<file path="src/rtl/inst_fetch_unit_pkg.sv">
// Shared core constants and types for the instruction fetch front end.
package inst_fetch_unit_pkg;

  localparam int unsigned XLEN = 32;
  localparam int unsigned ILEN = 32;

  localparam logic [XLEN-1:0] RESET_PC_DEFAULT = 32'h0000_0000;
  localparam logic [XLEN-1:0] PC_STEP          = 32'd4;

  // FETCH is normal operation; HALT is entered on a misaligned redirect and left only by reset.
  typedef enum logic [0:0] {
    StFetch = 1'b0,
    StHalt  = 1'b1
  } fetchState_e;

  // One buffered instruction together with the address it was fetched from.
  typedef struct packed {
    logic [XLEN-1:0] pc;
    logic [ILEN-1:0] inst;
  } fetchEntry_t;

  function automatic logic isMisaligned(input logic [XLEN-1:0] pc);
    return pc[1:0] != 2'b00;
  endfunction

endpackage

</file>
<file path="src/rtl/inst_fetch_unit_if.sv">
// Fetch unit bus: instruction memory request/response, execute redirect, decoder handoff.
interface inst_fetch_unit_if;
  import inst_fetch_unit_pkg::*;

  logic            imem_req_valid;
  logic            imem_req_ready;
  logic [XLEN-1:0] imem_req_addr;
  logic            imem_rsp_valid;
  logic [ILEN-1:0] imem_rsp_data;
  logic            redirect_valid;
  logic [XLEN-1:0] redirect_pc;
  logic            inst_valid;
  logic            inst_ready;
  logic [ILEN-1:0] inst;
  logic [XLEN-1:0] inst_pc;
  logic [XLEN-1:0] inst_pc_plus4;
  logic            misalign_err;

  // Fetch unit side.
  modport master (
    output imem_req_valid, imem_req_addr,
    input  imem_req_ready,
    input  imem_rsp_valid, imem_rsp_data,
    input  redirect_valid, redirect_pc,
    output inst_valid, inst, inst_pc, inst_pc_plus4,
    input  inst_ready,
    output misalign_err
  );

  // Memory / execute / decoder side.
  modport slave (
    input  imem_req_valid, imem_req_addr,
    output imem_req_ready,
    output imem_rsp_valid, imem_rsp_data,
    output redirect_valid, redirect_pc,
    input  inst_valid, inst, inst_pc, inst_pc_plus4,
    output inst_ready,
    input  misalign_err
  );

endinterface

</file>
<file path="src/rtl/inst_fetch_unit_fifo.sv">
// Synchronous instruction buffer holding {pc, inst}; flush empties it in one cycle.
module inst_fetch_unit_fifo
  import inst_fetch_unit_pkg::*;
#(
  parameter int unsigned Depth = 2
) (
  input  logic                         clk,
  input  logic                         rst_n,
  input  logic                         flush,
  input  logic                         push,
  input  fetchEntry_t                  pushData,
  input  logic                         pop,
  output logic                         headValid,
  output fetchEntry_t                  headData,
  output logic [$clog2(Depth+1)-1:0]   count
);

  localparam int unsigned PtrW = $clog2(Depth);
  localparam int unsigned CntW = $clog2(Depth + 1);

  fetchEntry_t     mem_q [Depth];
  logic [PtrW-1:0] rdPtr_q;
  logic [PtrW-1:0] wrPtr_q;
  logic [CntW-1:0] count_q;
  logic            popEff;
  logic            full;

  // A pop on an empty buffer is ignored, so push+pop on empty is a plain push.
  always_comb begin
    popEff = pop && (count_q != '0);
    full   = (count_q == CntW'(Depth));
  end

  // Pointer and occupancy tracking; flush wins over push and pop.
  always_ff @(posedge clk) begin
    if (!rst_n || flush) begin
      rdPtr_q <= '0;
      wrPtr_q <= '0;
      count_q <= '0;
    end else begin
      if (push) begin
        wrPtr_q <= wrPtr_q + PtrW'(1);
      end
      if (popEff) begin
        rdPtr_q <= rdPtr_q + PtrW'(1);
      end
      count_q <= count_q + CntW'(push) - CntW'(popEff);
    end
  end

  // Storage array; no reset needed since count_q qualifies every read.
  always_ff @(posedge clk) begin
    if (rst_n && !flush && push) begin
      mem_q[wrPtr_q] <= pushData;
    end
  end

  // Upstream credit accounting must make an overflowing push impossible.
  always_ff @(posedge clk) begin
    if (rst_n && !flush) begin
      assert (!(push && full && !popEff));
    end
  end

  assign headValid = (count_q != '0);
  assign headData  = mem_q[rdPtr_q];
  assign count     = count_q;

endmodule

</file>
<file path="src/rtl/inst_fetch_unit.sv">
// Instruction fetch front end: PC, credit-limited in-order fetch, wrong-path drop, buffer.
module inst_fetch_unit
  import inst_fetch_unit_pkg::*;
#(
  parameter logic [XLEN-1:0] RESET_PC   = RESET_PC_DEFAULT,
  parameter int unsigned     FIFO_DEPTH = 2,
  parameter int unsigned     MAX_OUTST  = 2
) (
  input logic               clk,
  input logic               rst_n,
  inst_fetch_unit_if.master bus
);

  localparam int unsigned OutstW = $clog2(MAX_OUTST + 1);
  localparam int unsigned CntW   = $clog2(FIFO_DEPTH + 1);

  fetchState_e       state_q;
  logic [XLEN-1:0]   fetchPc_q;
  logic [XLEN-1:0]   rspPc_q;
  logic [OutstW-1:0] outst_q;
  logic [OutstW-1:0] drop_q;
  logic              misalign_q;

  logic [CntW-1:0]   fifoCount;
  logic              headValid;
  fetchEntry_t       headData;
  fetchEntry_t       pushData;

  logic [31:0]       inFlight;
  logic              reqValid;
  logic              reqFire;
  logic              rspFire;
  logic              redirect;
  logic              dropping;
  logic              push;
  logic              pop;
  logic              flush;
  logic              instValid;
  logic [OutstW-1:0] outstNext;

  // Credit check, handshake decode and buffer control for this cycle.
  always_comb begin
    inFlight  = 32'(fifoCount) + 32'(outst_q);
    reqValid  = rst_n && (state_q == StFetch) && (32'(outst_q) < MAX_OUTST) &&
                (inFlight < FIFO_DEPTH);
    reqFire   = reqValid && bus.imem_req_ready;
    rspFire   = bus.imem_rsp_valid;
    redirect  = bus.redirect_valid && (state_q == StFetch);
    outstNext = outst_q + OutstW'(reqFire) - OutstW'(rspFire);
    dropping  = rspFire && (drop_q != '0);
    // A response landing in a redirect cycle belongs to the old path.
    push      = rspFire && !dropping && (state_q == StFetch) && !redirect;
    instValid = rst_n && headValid && (state_q == StFetch);
    pop       = instValid && bus.inst_ready;
    flush     = redirect || (state_q == StHalt);
    pushData  = '{pc: rspPc_q, inst: bus.imem_rsp_data};
  end

  // Fetch FSM with PC, response-PC, outstanding and drop counters.
  always_ff @(posedge clk) begin
    if (!rst_n) begin
      state_q    <= StFetch;
      fetchPc_q  <= RESET_PC;
      rspPc_q    <= RESET_PC;
      outst_q    <= '0;
      drop_q     <= '0;
      misalign_q <= 1'b0;
    end else begin
      outst_q <= outstNext;
      if (redirect) begin
        // Everything still in flight after this edge is wrong-path.
        drop_q    <= outstNext;
        fetchPc_q <= bus.redirect_pc;
        rspPc_q   <= bus.redirect_pc;
        if (isMisaligned(bus.redirect_pc)) begin
          state_q    <= StHalt;
          misalign_q <= 1'b1;
        end
      end else begin
        if (reqFire) begin
          fetchPc_q <= fetchPc_q + PC_STEP;
        end
        if (dropping) begin
          drop_q <= drop_q - OutstW'(1);
        end
        if (push) begin
          rspPc_q <= rspPc_q + PC_STEP;
        end
      end
    end
  end

  inst_fetch_unit_fifo #(
    .Depth (FIFO_DEPTH)
  ) u_fifo (
    .clk       (clk),
    .rst_n     (rst_n),
    .flush     (flush),
    .push      (push),
    .pushData  (pushData),
    .pop       (pop),
    .headValid (headValid),
    .headData  (headData),
    .count     (fifoCount)
  );

  assign bus.imem_req_valid = reqValid;
  assign bus.imem_req_addr  = fetchPc_q;
  assign bus.inst_valid     = instValid;
  assign bus.inst           = headData.inst;
  assign bus.inst_pc        = headData.pc;
  assign bus.inst_pc_plus4  = headData.pc + PC_STEP;
  assign bus.misalign_err   = rst_n && misalign_q;

endmodule
</file>
<file path="src/flat_wrapper.sv">
// flat-port wrapper written by rule: the top's interface ports become plain ports
module inst_fetch_unit_flat import inst_fetch_unit_pkg::*;
#(
  parameter logic [XLEN-1:0] RESET_PC   = RESET_PC_DEFAULT,
  parameter int unsigned     FIFO_DEPTH = 2,
  parameter int unsigned     MAX_OUTST  = 2
)
  (clk, rst_n, bus_imem_req_valid, bus_imem_req_addr, bus_imem_req_ready, bus_imem_rsp_valid, bus_imem_rsp_data, bus_redirect_valid, bus_redirect_pc, bus_inst_valid, bus_inst, bus_inst_pc, bus_inst_pc_plus4, bus_inst_ready, bus_misalign_err);
  inst_fetch_unit_if bus_i ();
  input logic clk;
  input logic rst_n;
  output wire logic [$bits(bus_i.imem_req_valid)-1:0] bus_imem_req_valid;
  output wire logic [$bits(bus_i.imem_req_addr)-1:0] bus_imem_req_addr;
  input wire logic [$bits(bus_i.imem_req_ready)-1:0] bus_imem_req_ready;
  input wire logic [$bits(bus_i.imem_rsp_valid)-1:0] bus_imem_rsp_valid;
  input wire logic [$bits(bus_i.imem_rsp_data)-1:0] bus_imem_rsp_data;
  input wire logic [$bits(bus_i.redirect_valid)-1:0] bus_redirect_valid;
  input wire logic [$bits(bus_i.redirect_pc)-1:0] bus_redirect_pc;
  output wire logic [$bits(bus_i.inst_valid)-1:0] bus_inst_valid;
  output wire logic [$bits(bus_i.inst)-1:0] bus_inst;
  output wire logic [$bits(bus_i.inst_pc)-1:0] bus_inst_pc;
  output wire logic [$bits(bus_i.inst_pc_plus4)-1:0] bus_inst_pc_plus4;
  input wire logic [$bits(bus_i.inst_ready)-1:0] bus_inst_ready;
  output wire logic [$bits(bus_i.misalign_err)-1:0] bus_misalign_err;
  assign bus_imem_req_valid = bus_i.imem_req_valid;
  assign bus_imem_req_addr = bus_i.imem_req_addr;
  assign bus_i.imem_req_ready = bus_imem_req_ready;
  assign bus_i.imem_rsp_valid = bus_imem_rsp_valid;
  assign bus_i.imem_rsp_data = bus_imem_rsp_data;
  assign bus_i.redirect_valid = bus_redirect_valid;
  assign bus_i.redirect_pc = bus_redirect_pc;
  assign bus_inst_valid = bus_i.inst_valid;
  assign bus_inst = bus_i.inst;
  assign bus_inst_pc = bus_i.inst_pc;
  assign bus_inst_pc_plus4 = bus_i.inst_pc_plus4;
  assign bus_i.inst_ready = bus_inst_ready;
  assign bus_misalign_err = bus_i.misalign_err;
  inst_fetch_unit #(.RESET_PC(RESET_PC), .FIFO_DEPTH(FIFO_DEPTH), .MAX_OUTST(MAX_OUTST)) u_core (.clk(clk), .rst_n(rst_n), .bus(bus_i));
endmodule
</file>
<file path="config.mk">
export PLATFORM = asap7
export DESIGN_NAME = inst_fetch_unit_flat
export DESIGN_NICKNAME = d
export VERILOG_FILES = /design/src/rtl/inst_fetch_unit_pkg.sv /design/src/rtl/inst_fetch_unit_if.sv /design/src/rtl/inst_fetch_unit_fifo.sv /design/src/rtl/inst_fetch_unit.sv /design/src/flat_wrapper.sv
export SDC_FILE = /design/constraint.sdc
export NUM_CORES = 1
export LEC_CHECK = 0
export BUFFER_PORTS_ARGS = -buffer_cell BUFx2_ASAP7_75t_R
export CAP_MARGIN = 25
export CORE_ASPECT_RATIO = 1.75
export CORE_MARGIN = 2.5
export CORE_UTILIZATION = 30
export CORNER = TC
export CTS_BUF_LIST = BUFx4_ASAP7_75t_R BUFx8_ASAP7_75t_R
export CTS_CLUSTER_DIAMETER = 15
export DETAILED_ROUTE_END_ITERATION = 7
export PLACE_DENSITY = 0.54
export SLEW_MARGIN = 10
export SYNTH_ARGS = -nofsm -noshare
export SYNTH_HDL_FRONTEND = slang
export SYNTH_SLANG_ARGS = --single-unit
</file>
<file path="constraint.sdc">
# times in ps, capacitances in fF
create_clock -name clk -period 493 [get_ports clk]
set_clock_uncertainty 5 [all_clocks]
set_input_delay 24.65 -clock clk [delete_from_list [all_inputs] [get_ports clk]]
set_output_delay 24.65 -clock clk [all_outputs]
set_load 1 [all_outputs]
</file>
# Word-level counts from Yosys, hierarchy flattened
# Memory sizes are Yosys's and may differ from the RTL's. A register that Yosys moved wholly into a read port is not among the register bits.
# Index checks and enable logic that the tools add are counted.
# totals
register_bits	73
mem_count	1
output_inout_bits	131
ram_bits	128
# classes
n_addsub	11
muxes	10
n_bitwise	1
n_reduce_logical	29
magnitude_cmp	2
# mem_list
memory	words	width	read_ports	rd_ports_with_merged_regs	wr	line_no	rtl
u_core.u_fifo.mem_q	2	64	1	1	1	inst_fetch_unit_fifo.sv:21	fetchEntry_t mem_q [Depth];
# op_table
operator	count
$mux 32	4
$add 32x3->32 const B	3
$lt 32x2->1 const B	1
$logic_and 1x1->1	16
$reduce_bool 2->1	6
$add 2x1->2	2
$logic_not 1->1	4
$mux 1	4
$mux 2	2
$sub 2x1->2	2
$add 2x2->3	1
$add 1x1->1 const B	2
$logic_or 1x1->1	2
$lt 2x2->1 const B	1
$reduce_and 2->1	1
$sub 2x1->2 const B	1
$not 1->1	1

# Longest topological paths before layout
# Gate-level depths: netlist of the first run.
# depth
ltp_word	9
mapped_depth	8
depth_no_buf	6

# By module
# A second synthesis of the first run with hierarchy kept.
# hier_totals
hier_cells	1246
hier_area_um2	155.583
# by_module_without_submodules
mod	n_inst	cells_per_inst	area_each_um2
inst_fetch_unit_fifo	1	647	84.287
inst_fetch_unit	1	599	71.296

# Worst setup path before layout of the first run
# OpenSTA, ideal clock, no wires.
# synth_timing
path_kind	register to output
startpoint	register (tool-made name)
endpoint	output port bus_inst_pc_plus4[30]
t_arrival_ps	333.4
stages_incl_launch_ff	9
slack_ps	129.9
required_time_ps	463.4
cell_sequence	DFFHQNx1 BUFx3 AND2x2 AO21x1 OR3x1 OR5x1 BUFx3 OR4x1 XNOR2x2
# synth_rtl
item	line_no	rtl
end, declared	flat_wrapper.sv:22	output wire logic [$bits(bus_i.inst_pc_plus4)-1:0] bus_inst_pc_plus4;

==> key figures, run 1 <==
Clock tree
  • CTS tree: built
  • CTS root buf: BUFx8
  • Num Clock Sinks: 200
  • Cts bufs inserted: 17
  • Longest Clk Path Bufs: 2
  • Worst skew pair latency: 69 ps
  • CTS clk-pin slew, worst paths: 20 ps
  • H-tree Lvls: 4

Yosys
  • Yosys warns: 1
  • Seq cells post-synth: 200
  • Simple-Gate Fraction of Synth Area: 0.258
  • Netlist cell types: 33
  • Synth Cell Area: 154 µm²
  • Mean cell area of the mapped netlist: 0.123 µm²
  • Compound-cell area share of the yosys netlist: 0.229
  • Synth area leaders: DFFHQNx1, AO21x1, AND2x2
  • Cell count after synthesis: 1250
  • Sequential-to-total area share from yosys stat: 0.378
  • Ys flop type: DFFHQNx1
  • Xor/xnor cell area share of the yosys netlist: 0.0583
  • Leading area contributor after synthesis: DFFHQNx1
  • Largest family of logic cells by synthesized area: simple AND/OR/NAND/NOR gates
  • Post-synthesis adder-cell area fraction: 0
  • Synth top area share: 0.378
  • Async set-reset flop share out of synthesis: 0
  • Syn Nets: 1320

Placed design
  • Routability congestion estimate: 0.550
  • Port-buffer cells: 200
  • DP Worst Slack: 19.5 ps
  • Post-detail-place hpwl: 3040 µm

Detailed routing
  • Via count: 11500
  • Detailed Routing Iterations Pass 1: 3
  • Post-DRT Antenna Nets: 0
  • Iteration-0 DRC Markers: 286
  • Total Wirelength: 4030 µm
  • DR DRC count: 0
  • Routed wire per std cell: 2.32 µm
  • Routed vias/inst: 6.63

Global routing
  • Number of global-route vias before repair: 10800
  • First-pass GRT wire length: 6130 µm
  • GRT Resource Usage Total: 0.0616
  • Largest net degree at the start of global routing: 60
  • GRT Residual Overflow: 0

Final layout
  • Commonest non-fill, non-tap cell in the layout: BUFx2
  • Syn-to-layout area delta: 19.4%
  • Layout Nets: 1578
  • Most frequent cells in the layout: BUFx2, DFFHQNx1, AND2x2, AO21x1, INVx1
  • Diodes inserted: 0
  • Share of layout cells above drive strength 1: 0.461

Timing
  • Final worst slack: 10.0 ps
  • # setup viols final: 0
  • Rel. slew slack: 0.345
  • F_max: 2.07 GHz
  • Slew of the pin with the lowest slew margin: 210 ps
  • Hold Vio Cnt, Final: 0
  • Final Max Tran Viols: 0
  • Post-layout min period: 483 ps
  • Final Cycle Share: 0.980
  • Hold slack: 4.56 ps
  • RSZ-0062 raised after global routing: true

Floorplan
  • Core ar.: 507 µm²
  • Die X: 22.1 µm
  • Die area: 774 µm²
  • Initial Utilization: 0.304
  • FP Rows: 110
  • Ports: 201
  • Chip height: 35.0 µm

Power and ir drop
  • VDD IR max: 2.35 mV
  • PD cells: 8630 nW/µm²
  • P_leak: 167 nW

Worst setup path
  • Worst setup SP type: flip-flop
  • Critical path data required time: 463 ps
  • Crit path kind: flip-flop to primary output
  • Largest fanout on the critical path: 34
  • Worst path arrival time: 453 ps
  • CP endpoint kind: primary output

Outcome
  • Status: completed

Job
  • Max-cap viol count: 0

Min path
  • Worst min path class: primary input to flip-flop
-- cell usage after synthesis, types with 2 or more instances --
| cell type | number |
|---|---|
| AO32x1 | 4 |
| BUFx2 | 85 |
| OR3x1 | 67 |
| XOR2x2 | 10 |
| OR2x2 | 21 |
| AO21x1 | 129 |
| XNOR2x2 | 46 |
| OR5x1 | 12 |
| OA21x2 | 107 |
| AO221x1 | 3 |
| OAI21x1 | 15 |
| DFFHQNx1 | 200 |
| INVx1 | 117 |
| OR4x1 | 34 |
| AO22x1 | 4 |
| BUFx3 | 2 |
| AND2x2 | 125 |
| NOR2x1 | 50 |
| OA211x2 | 24 |
| AND3x1 | 34 |
| AOI21x1 | 52 |
| NAND2x1 | 94 |
| AOI211x1 | 2 |
| AND4x1 | 4 |
-- cells by family (layout without fill, tap and decap cells) --
logic type | Yosys count | count (layout)
XOR/XNOR | 56 | 56
flip-flops | 200 | 200
buffers and inverters | 207 | 474
AND/OR/NAND/NOR | 443 | 444
AO/OA/AOI/OAI | 344 | 344
-- final timing paths --
path	endpoint	depth (start not counted)	slack, ps	start
max	bus_inst_pc_plus4[30]	7	10	flip-flop
min	u_core.rspPc_q[1]	3	5	bus_redirect_pc[1]
max reg2reg	u_core.bus.imem_req_addr[27]	6	103	u_core.bus.imem_req_addr[5]
min reg2reg	u_core.u_fifo.mem_q[0][37]	1	47	u_core.u_fifo.mem_q[0][37]
-- state kept, by name, summed over array words and instances, names as in the netlist, named ones only --
register and cells:
u_core.u_fifo.mem_q 128, u_core.bus.imem_req_addr 31, u_core.rspPc_q 31, u_core.drop_q 2, u_core.outst_q 2, u_core.u_fifo.count 2, u_core.state_q 1, u_core.u_fifo.rdPtr_q 1
u_core.u_fifo.wrPtr_q 1
-- area by class of cell --
cell class                      instances  area (µm²)
Clock inverter                         10        1.28
Multi-Input combinational cell        844        84.3
Inverter                              118        5.19
Clock buffer                           19        3.32
Timing Repair Buffer                  327        25.3
Tap cell                              220        6.42
Fill cell                            2497         323
Sequential cell                       200        58.3
-- layer usage --
layer | wire length [µm] | up-vias | global-route usage | share of wire
M1 | - | 4683 | - | -
M2 | 1700 | 6274 | 0.142 | 0.42
M4 | 438 | 52 | 0.0289 | 0.11
M5 | 66 | 0 | 0.0122 | 0.016
M3 | 1820 | 508 | 0.117 | 0.45
M6 | 0 | 0 | 0 | 0
M7 | 0 | - | 0 | 0
-- timing repair --
item	in CTS	in global routing
endpoints found under the hold margin	99	2
hold buffers	89	2
pin swaps	2	13
setup endpoints to repair	16	11
setup buffers	6	6
gates resized for setup	8	15
cloned	1	0
-- through the flow --
| stage | area, µm² | utilization | std cells | power (mW) | TNS, ps |
|---|---|---|---|---|---|
| after global routing | 184 | 0.363 | 1738 | 1.65 | -9.25 |
| after floorplan | 154 | - | 1250 | 1.10 | 0 |
| after global placement | 171 | 0.337 | 1605 | 1.28 | 0 |
| final | 184 | 0.363 | 1738 | 1.59 | 0 |
| after CTS | 183 | 0.361 | 1730 | 1.60 | 0 |
| after detailed placement | 171 | 0.337 | 1605 | 1.28 | 0 |
-- power breakdown --
part / switching (mW) / total [mW] / internal [mW] / leakage (nW)
registers: 0.0756 / 0.695 / 0.619 / 44.9
logic: 0.234 / 0.579 / 0.345 / 116
clock network: 0.174 / 0.315 / 0.141 / 5.54
-- worst max-delay path: stages, from the launching register on --
cell and delay (ps):
DFFHQNx3 84, BUFx4f 44, AND2x2 38, AO21x1 42, OR5x2 70, OR4x1 44, XNOR2x2 30, BUFx3 17
Note: power is estimated with default switching activity, not from simulation.
==> run 2, diff against run 1 <==
- ABC_AREA: not set -> 1
- PLACE_DENSITY: 0.54 -> 0.53
==> run 2 against run 1 <==
Total power is 7.7% higher. Count of clock-buffer cells in the layout is 1 higher. Area after synthesis is 20% higher. Synthesized cell count is 29% higher. Via count is 16% higher. Final area is 17% higher. Non-clock buffer count is 7 higher. Register-to-register slack better by 9.8 ps. Routed wire length is 13% higher. Hold slack better by 2.0 ps. Largest cell class unchanged.
==> key figures, run 2 <==
Floorplan
  • Chip height: 37.9 µm (was 35.0 µm)
  • Initial Utilization: 0.305 (was 0.304)
  • FP Rows: 120 (was 110)
  • Die X: 23.8 µm (was 22.1 µm)
  • Die area: 900 µm² (was 774 µm²)
  • Core ar.: 607 µm² (was 507 µm²)
  • Ports: 201 (unchanged)

Global routing
  • GRT Resource Usage Total: 0.0606 (was 0.0616)
  • First-pass GRT wire length: 6930 µm (was 6130 µm)
  • GRT Residual Overflow: 0 (unchanged)
  • Number of global-route vias before repair: 12500 (was 10800)
  • Largest net degree at the start of global routing: 104 (was 60)

Timing
  • Final Cycle Share: 0.963 (was 0.980)
  • F_max: 2.11 GHz (was 2.07 GHz)
  • Final Max Tran Viols: 0 (unchanged)
  • Final worst slack: 18.4 ps (was 10.0 ps)
  • Setup total negative slack: 0 ps (unchanged)
  • RSZ-0062 raised after global routing: false (was true)
  • # setup viols final: 0 (unchanged)
  • Slew of the pin with the lowest slew margin: 215 ps (was 210 ps)
  • Post-layout min period: 475 ps (was 483 ps)
  • Hold Vio Cnt, Final: 0 (unchanged)
  • Hold slack: 6.51 ps (was 4.56 ps)
  • Rel. slew slack: 0.328 (was 0.345)

Yosys
  • Most numerous cell in the Yosys netlist: NOR2x1 (was DFFHQNx1)
  • Leading area contributor after synthesis: DFFHQNx1 (unchanged)
  • Synth top cells by count: NOR2x1, NAND2x1, DFFHQNx1 (was DFFHQNx1, AO21x1, AND2x2)
  • Sequential-to-total area share from yosys stat: 0.315 (was 0.378)
  • Async set-reset flop share out of synthesis: 0 (unchanged)
  • Ys flop type: DFFHQNx1 (unchanged)
  • Syn Nets: 1681 (was 1320)
  • Cell count after synthesis: 1611 (was 1250)
  • Mean cell area of the mapped netlist: 0.115 µm² (was 0.123 µm²)
  • Yosys warns: 1 (unchanged)
  • Synth area leaders: DFFHQNx1, NOR2x1, NAND2x1 (was DFFHQNx1, AO21x1, AND2x2)
  • Synth Cell Area: 185 µm² (was 154 µm²)
  • Netlist cell types: 30 (was 33)
  • Synth top area share: 0.315 (was 0.378)
  • Seq cells post-synth: 200 (unchanged)

Clock tree
  • Hold_buf cts: 114 (was 89)
  • CTS tree: built (unchanged)
  • Cts bufs inserted: 17 (unchanged)
  • Num Clock Sinks: 200 (unchanged)
  • Worst skew pair latency: 68 ps (was 69 ps)
  • Setup bufs post-CTS: 0 (was 6)
  • CTS root buf: BUFx8 (unchanged)
  • Cts repair resizes: 0 (was 8)
  • Longest Clk Path Bufs: 2 (unchanged)
  • H-tree Lvls: 4 (unchanged)
  • CTS clk-pin slew, worst paths: 21 ps (was 20 ps)

Detailed routing
  • Iteration-0 DRC Markers: 174 (was 286)
  • Routed wire per std cell: 2.14 µm (was 2.32 µm)
  • Via count: 13300 (was 11500)
  • M4 WL: 385 µm (was 438 µm)
  • DR DRC count: 0 (unchanged)
  • Max Used Layer: M5 (unchanged)
  • Detailed Routing Iterations Pass 1: 4 (was 3)
  • M2 WL: 1880 µm (was 1700 µm)
  • Total Wirelength: 4550 µm (was 4030 µm)
  • Post-DRT Antenna Nets: 0 (unchanged)
  • WL M3: 2150 µm (was 1820 µm)
  • Routed vias/inst: 6.26 (was 6.63)

Worst setup path
  • Largest fanout on the critical path: 62 (was 34)
  • Crit path kind: flip-flop to primary output (unchanged)
  • Worst path arrival time: 445 ps (was 453 ps)
  • Worst setup SP type: flip-flop (unchanged)
  • CP endpoint kind: primary output (unchanged)
  • Critical path data required time: 463 ps (about the same)

Final layout
  • Fillers: 3071 (was 2497)
  • Layout Nets: 1944 (was 1578)
  • Number of flip-flops in the largest register: 128 (unchanged)
  • Syn-to-layout area delta: 16.4% (was 19.4%)
  • Largest Register: u_core.u_fifo.mem_q (unchanged)
  • Diodes inserted: 0 (unchanged)
  • Most frequent cells in the layout: NOR2x1, BUFx2, NAND2x1, DFFHQNx1, AO21x1 (was BUFx2, DFFHQNx1, AND2x2, AO21x1, INVx1)
  • Share of layout cells above drive strength 1: 0.289 (was 0.461)
  • Final Util: 0.355 (was 0.363)
  • Commonest non-fill, non-tap cell in the layout: NOR2x1 (was BUFx2)
  • Final instance area: 215 µm² (was 184 µm²)
  • Final cell count without fillers: 2127 (was 1738)

Placed design
  • Area post-placement: 202 µm² (was 171 µm²)
  • Routability congestion estimate: 0.555 (was 0.550)
  • Post-detail-place hpwl: 3600 µm (was 3040 µm)
  • Port-buffer cells: 200 (unchanged)
  • Placed cells: 1981 (was 1605)
  • DP Worst Slack: 103 ps (was 19.5 ps)

Min path
  • Worst min path class: primary input to flip-flop (unchanged)

Job
  • Max-cap viol count: 0 (unchanged)

Power and ir drop
  • PD cells: 7940 nW/µm² (was 8630 nW/µm²)
  • P_leak: 177 nW (was 167 nW)
  • Power Total: 1.71 mW (was 1.59 mW)
  • VDD IR max: 2.86 mV (was 2.35 mV)

Outcome
  • Status: completed (unchanged)
run 2: changes by cell type in the layout (fill, tap and decap cells not counted), moves of 33 or more:
cell,change
NOR2x1,+292
NAND2x1,+131
AND2x2,-76
OR3x1,-59
AO21x1,+51
INVx1,+51
OAI21x1,+50
OA21x2,-46
XNOR2x2,-44
OR4x1,-33
run 2: cell families (layout without fill, tap and decap cells):
family	count (synthesis)	after routing	synth area share
buf+inv	264	540	0.0814
simple gates	725	725	0.361
flops	200	200	0.315
compound gates	391	391	0.215
xor+xnor	31	31	0.0269
run 2: worst paths after layout:
path | start | endpoint | slack, ps | depth (start not counted)
setup / recovery | flip-flop | bus_inst_pc_plus4[23] | 18 | 9
hold / removal | bus_redirect_pc[3] | u_core.rspPc_q[3] | 7 | 4
setup reg to reg | u_core.state_q | u_core.bus.imem_req_addr[28] | 113 | 6
hold reg to reg | u_core.u_fifo.mem_q[1][63] | u_core.u_fifo.mem_q[1][63] | 60 | 2
run 2: routing by layer:
layer  GRT usage  up-vias
M2         0.134     7134
M1             -     5587
M4        0.0233      103
M6             0        0
M5        0.0169        0
M7             0        -
M3         0.121      492
run 2: power by group:
part	leakage, nW	internal (mW)	switching [mW]
Combinational	126	0.340	0.328
Clock	6.32	0.150	0.189
Sequential	44.7	0.625	0.0784
Total	177	1.12	0.596
run 2: worst max-delay path, cell delays in order (launching register included):
cell and delay, ps:
DFFHQNx3 90, BUFx10 49, AND2x2 41, NOR2x1 32, NAND2x1 23, NOR2x1 23, AND3x1 34, AND2x2 27
NOR2x2 10, BUFx2 20
run 2: area by class of cell:
class                   count  area, µm²  area share
clock inverters            12       2.11     0.00981
well taps                 240       7.00      0.0325
clock buffers              20       3.43      0.0159
multi-input cells        1147        112       0.519
inverters                 174       7.71      0.0358
repair buffers            334       25.1       0.117
flip-flops and latches    200       58.3       0.271
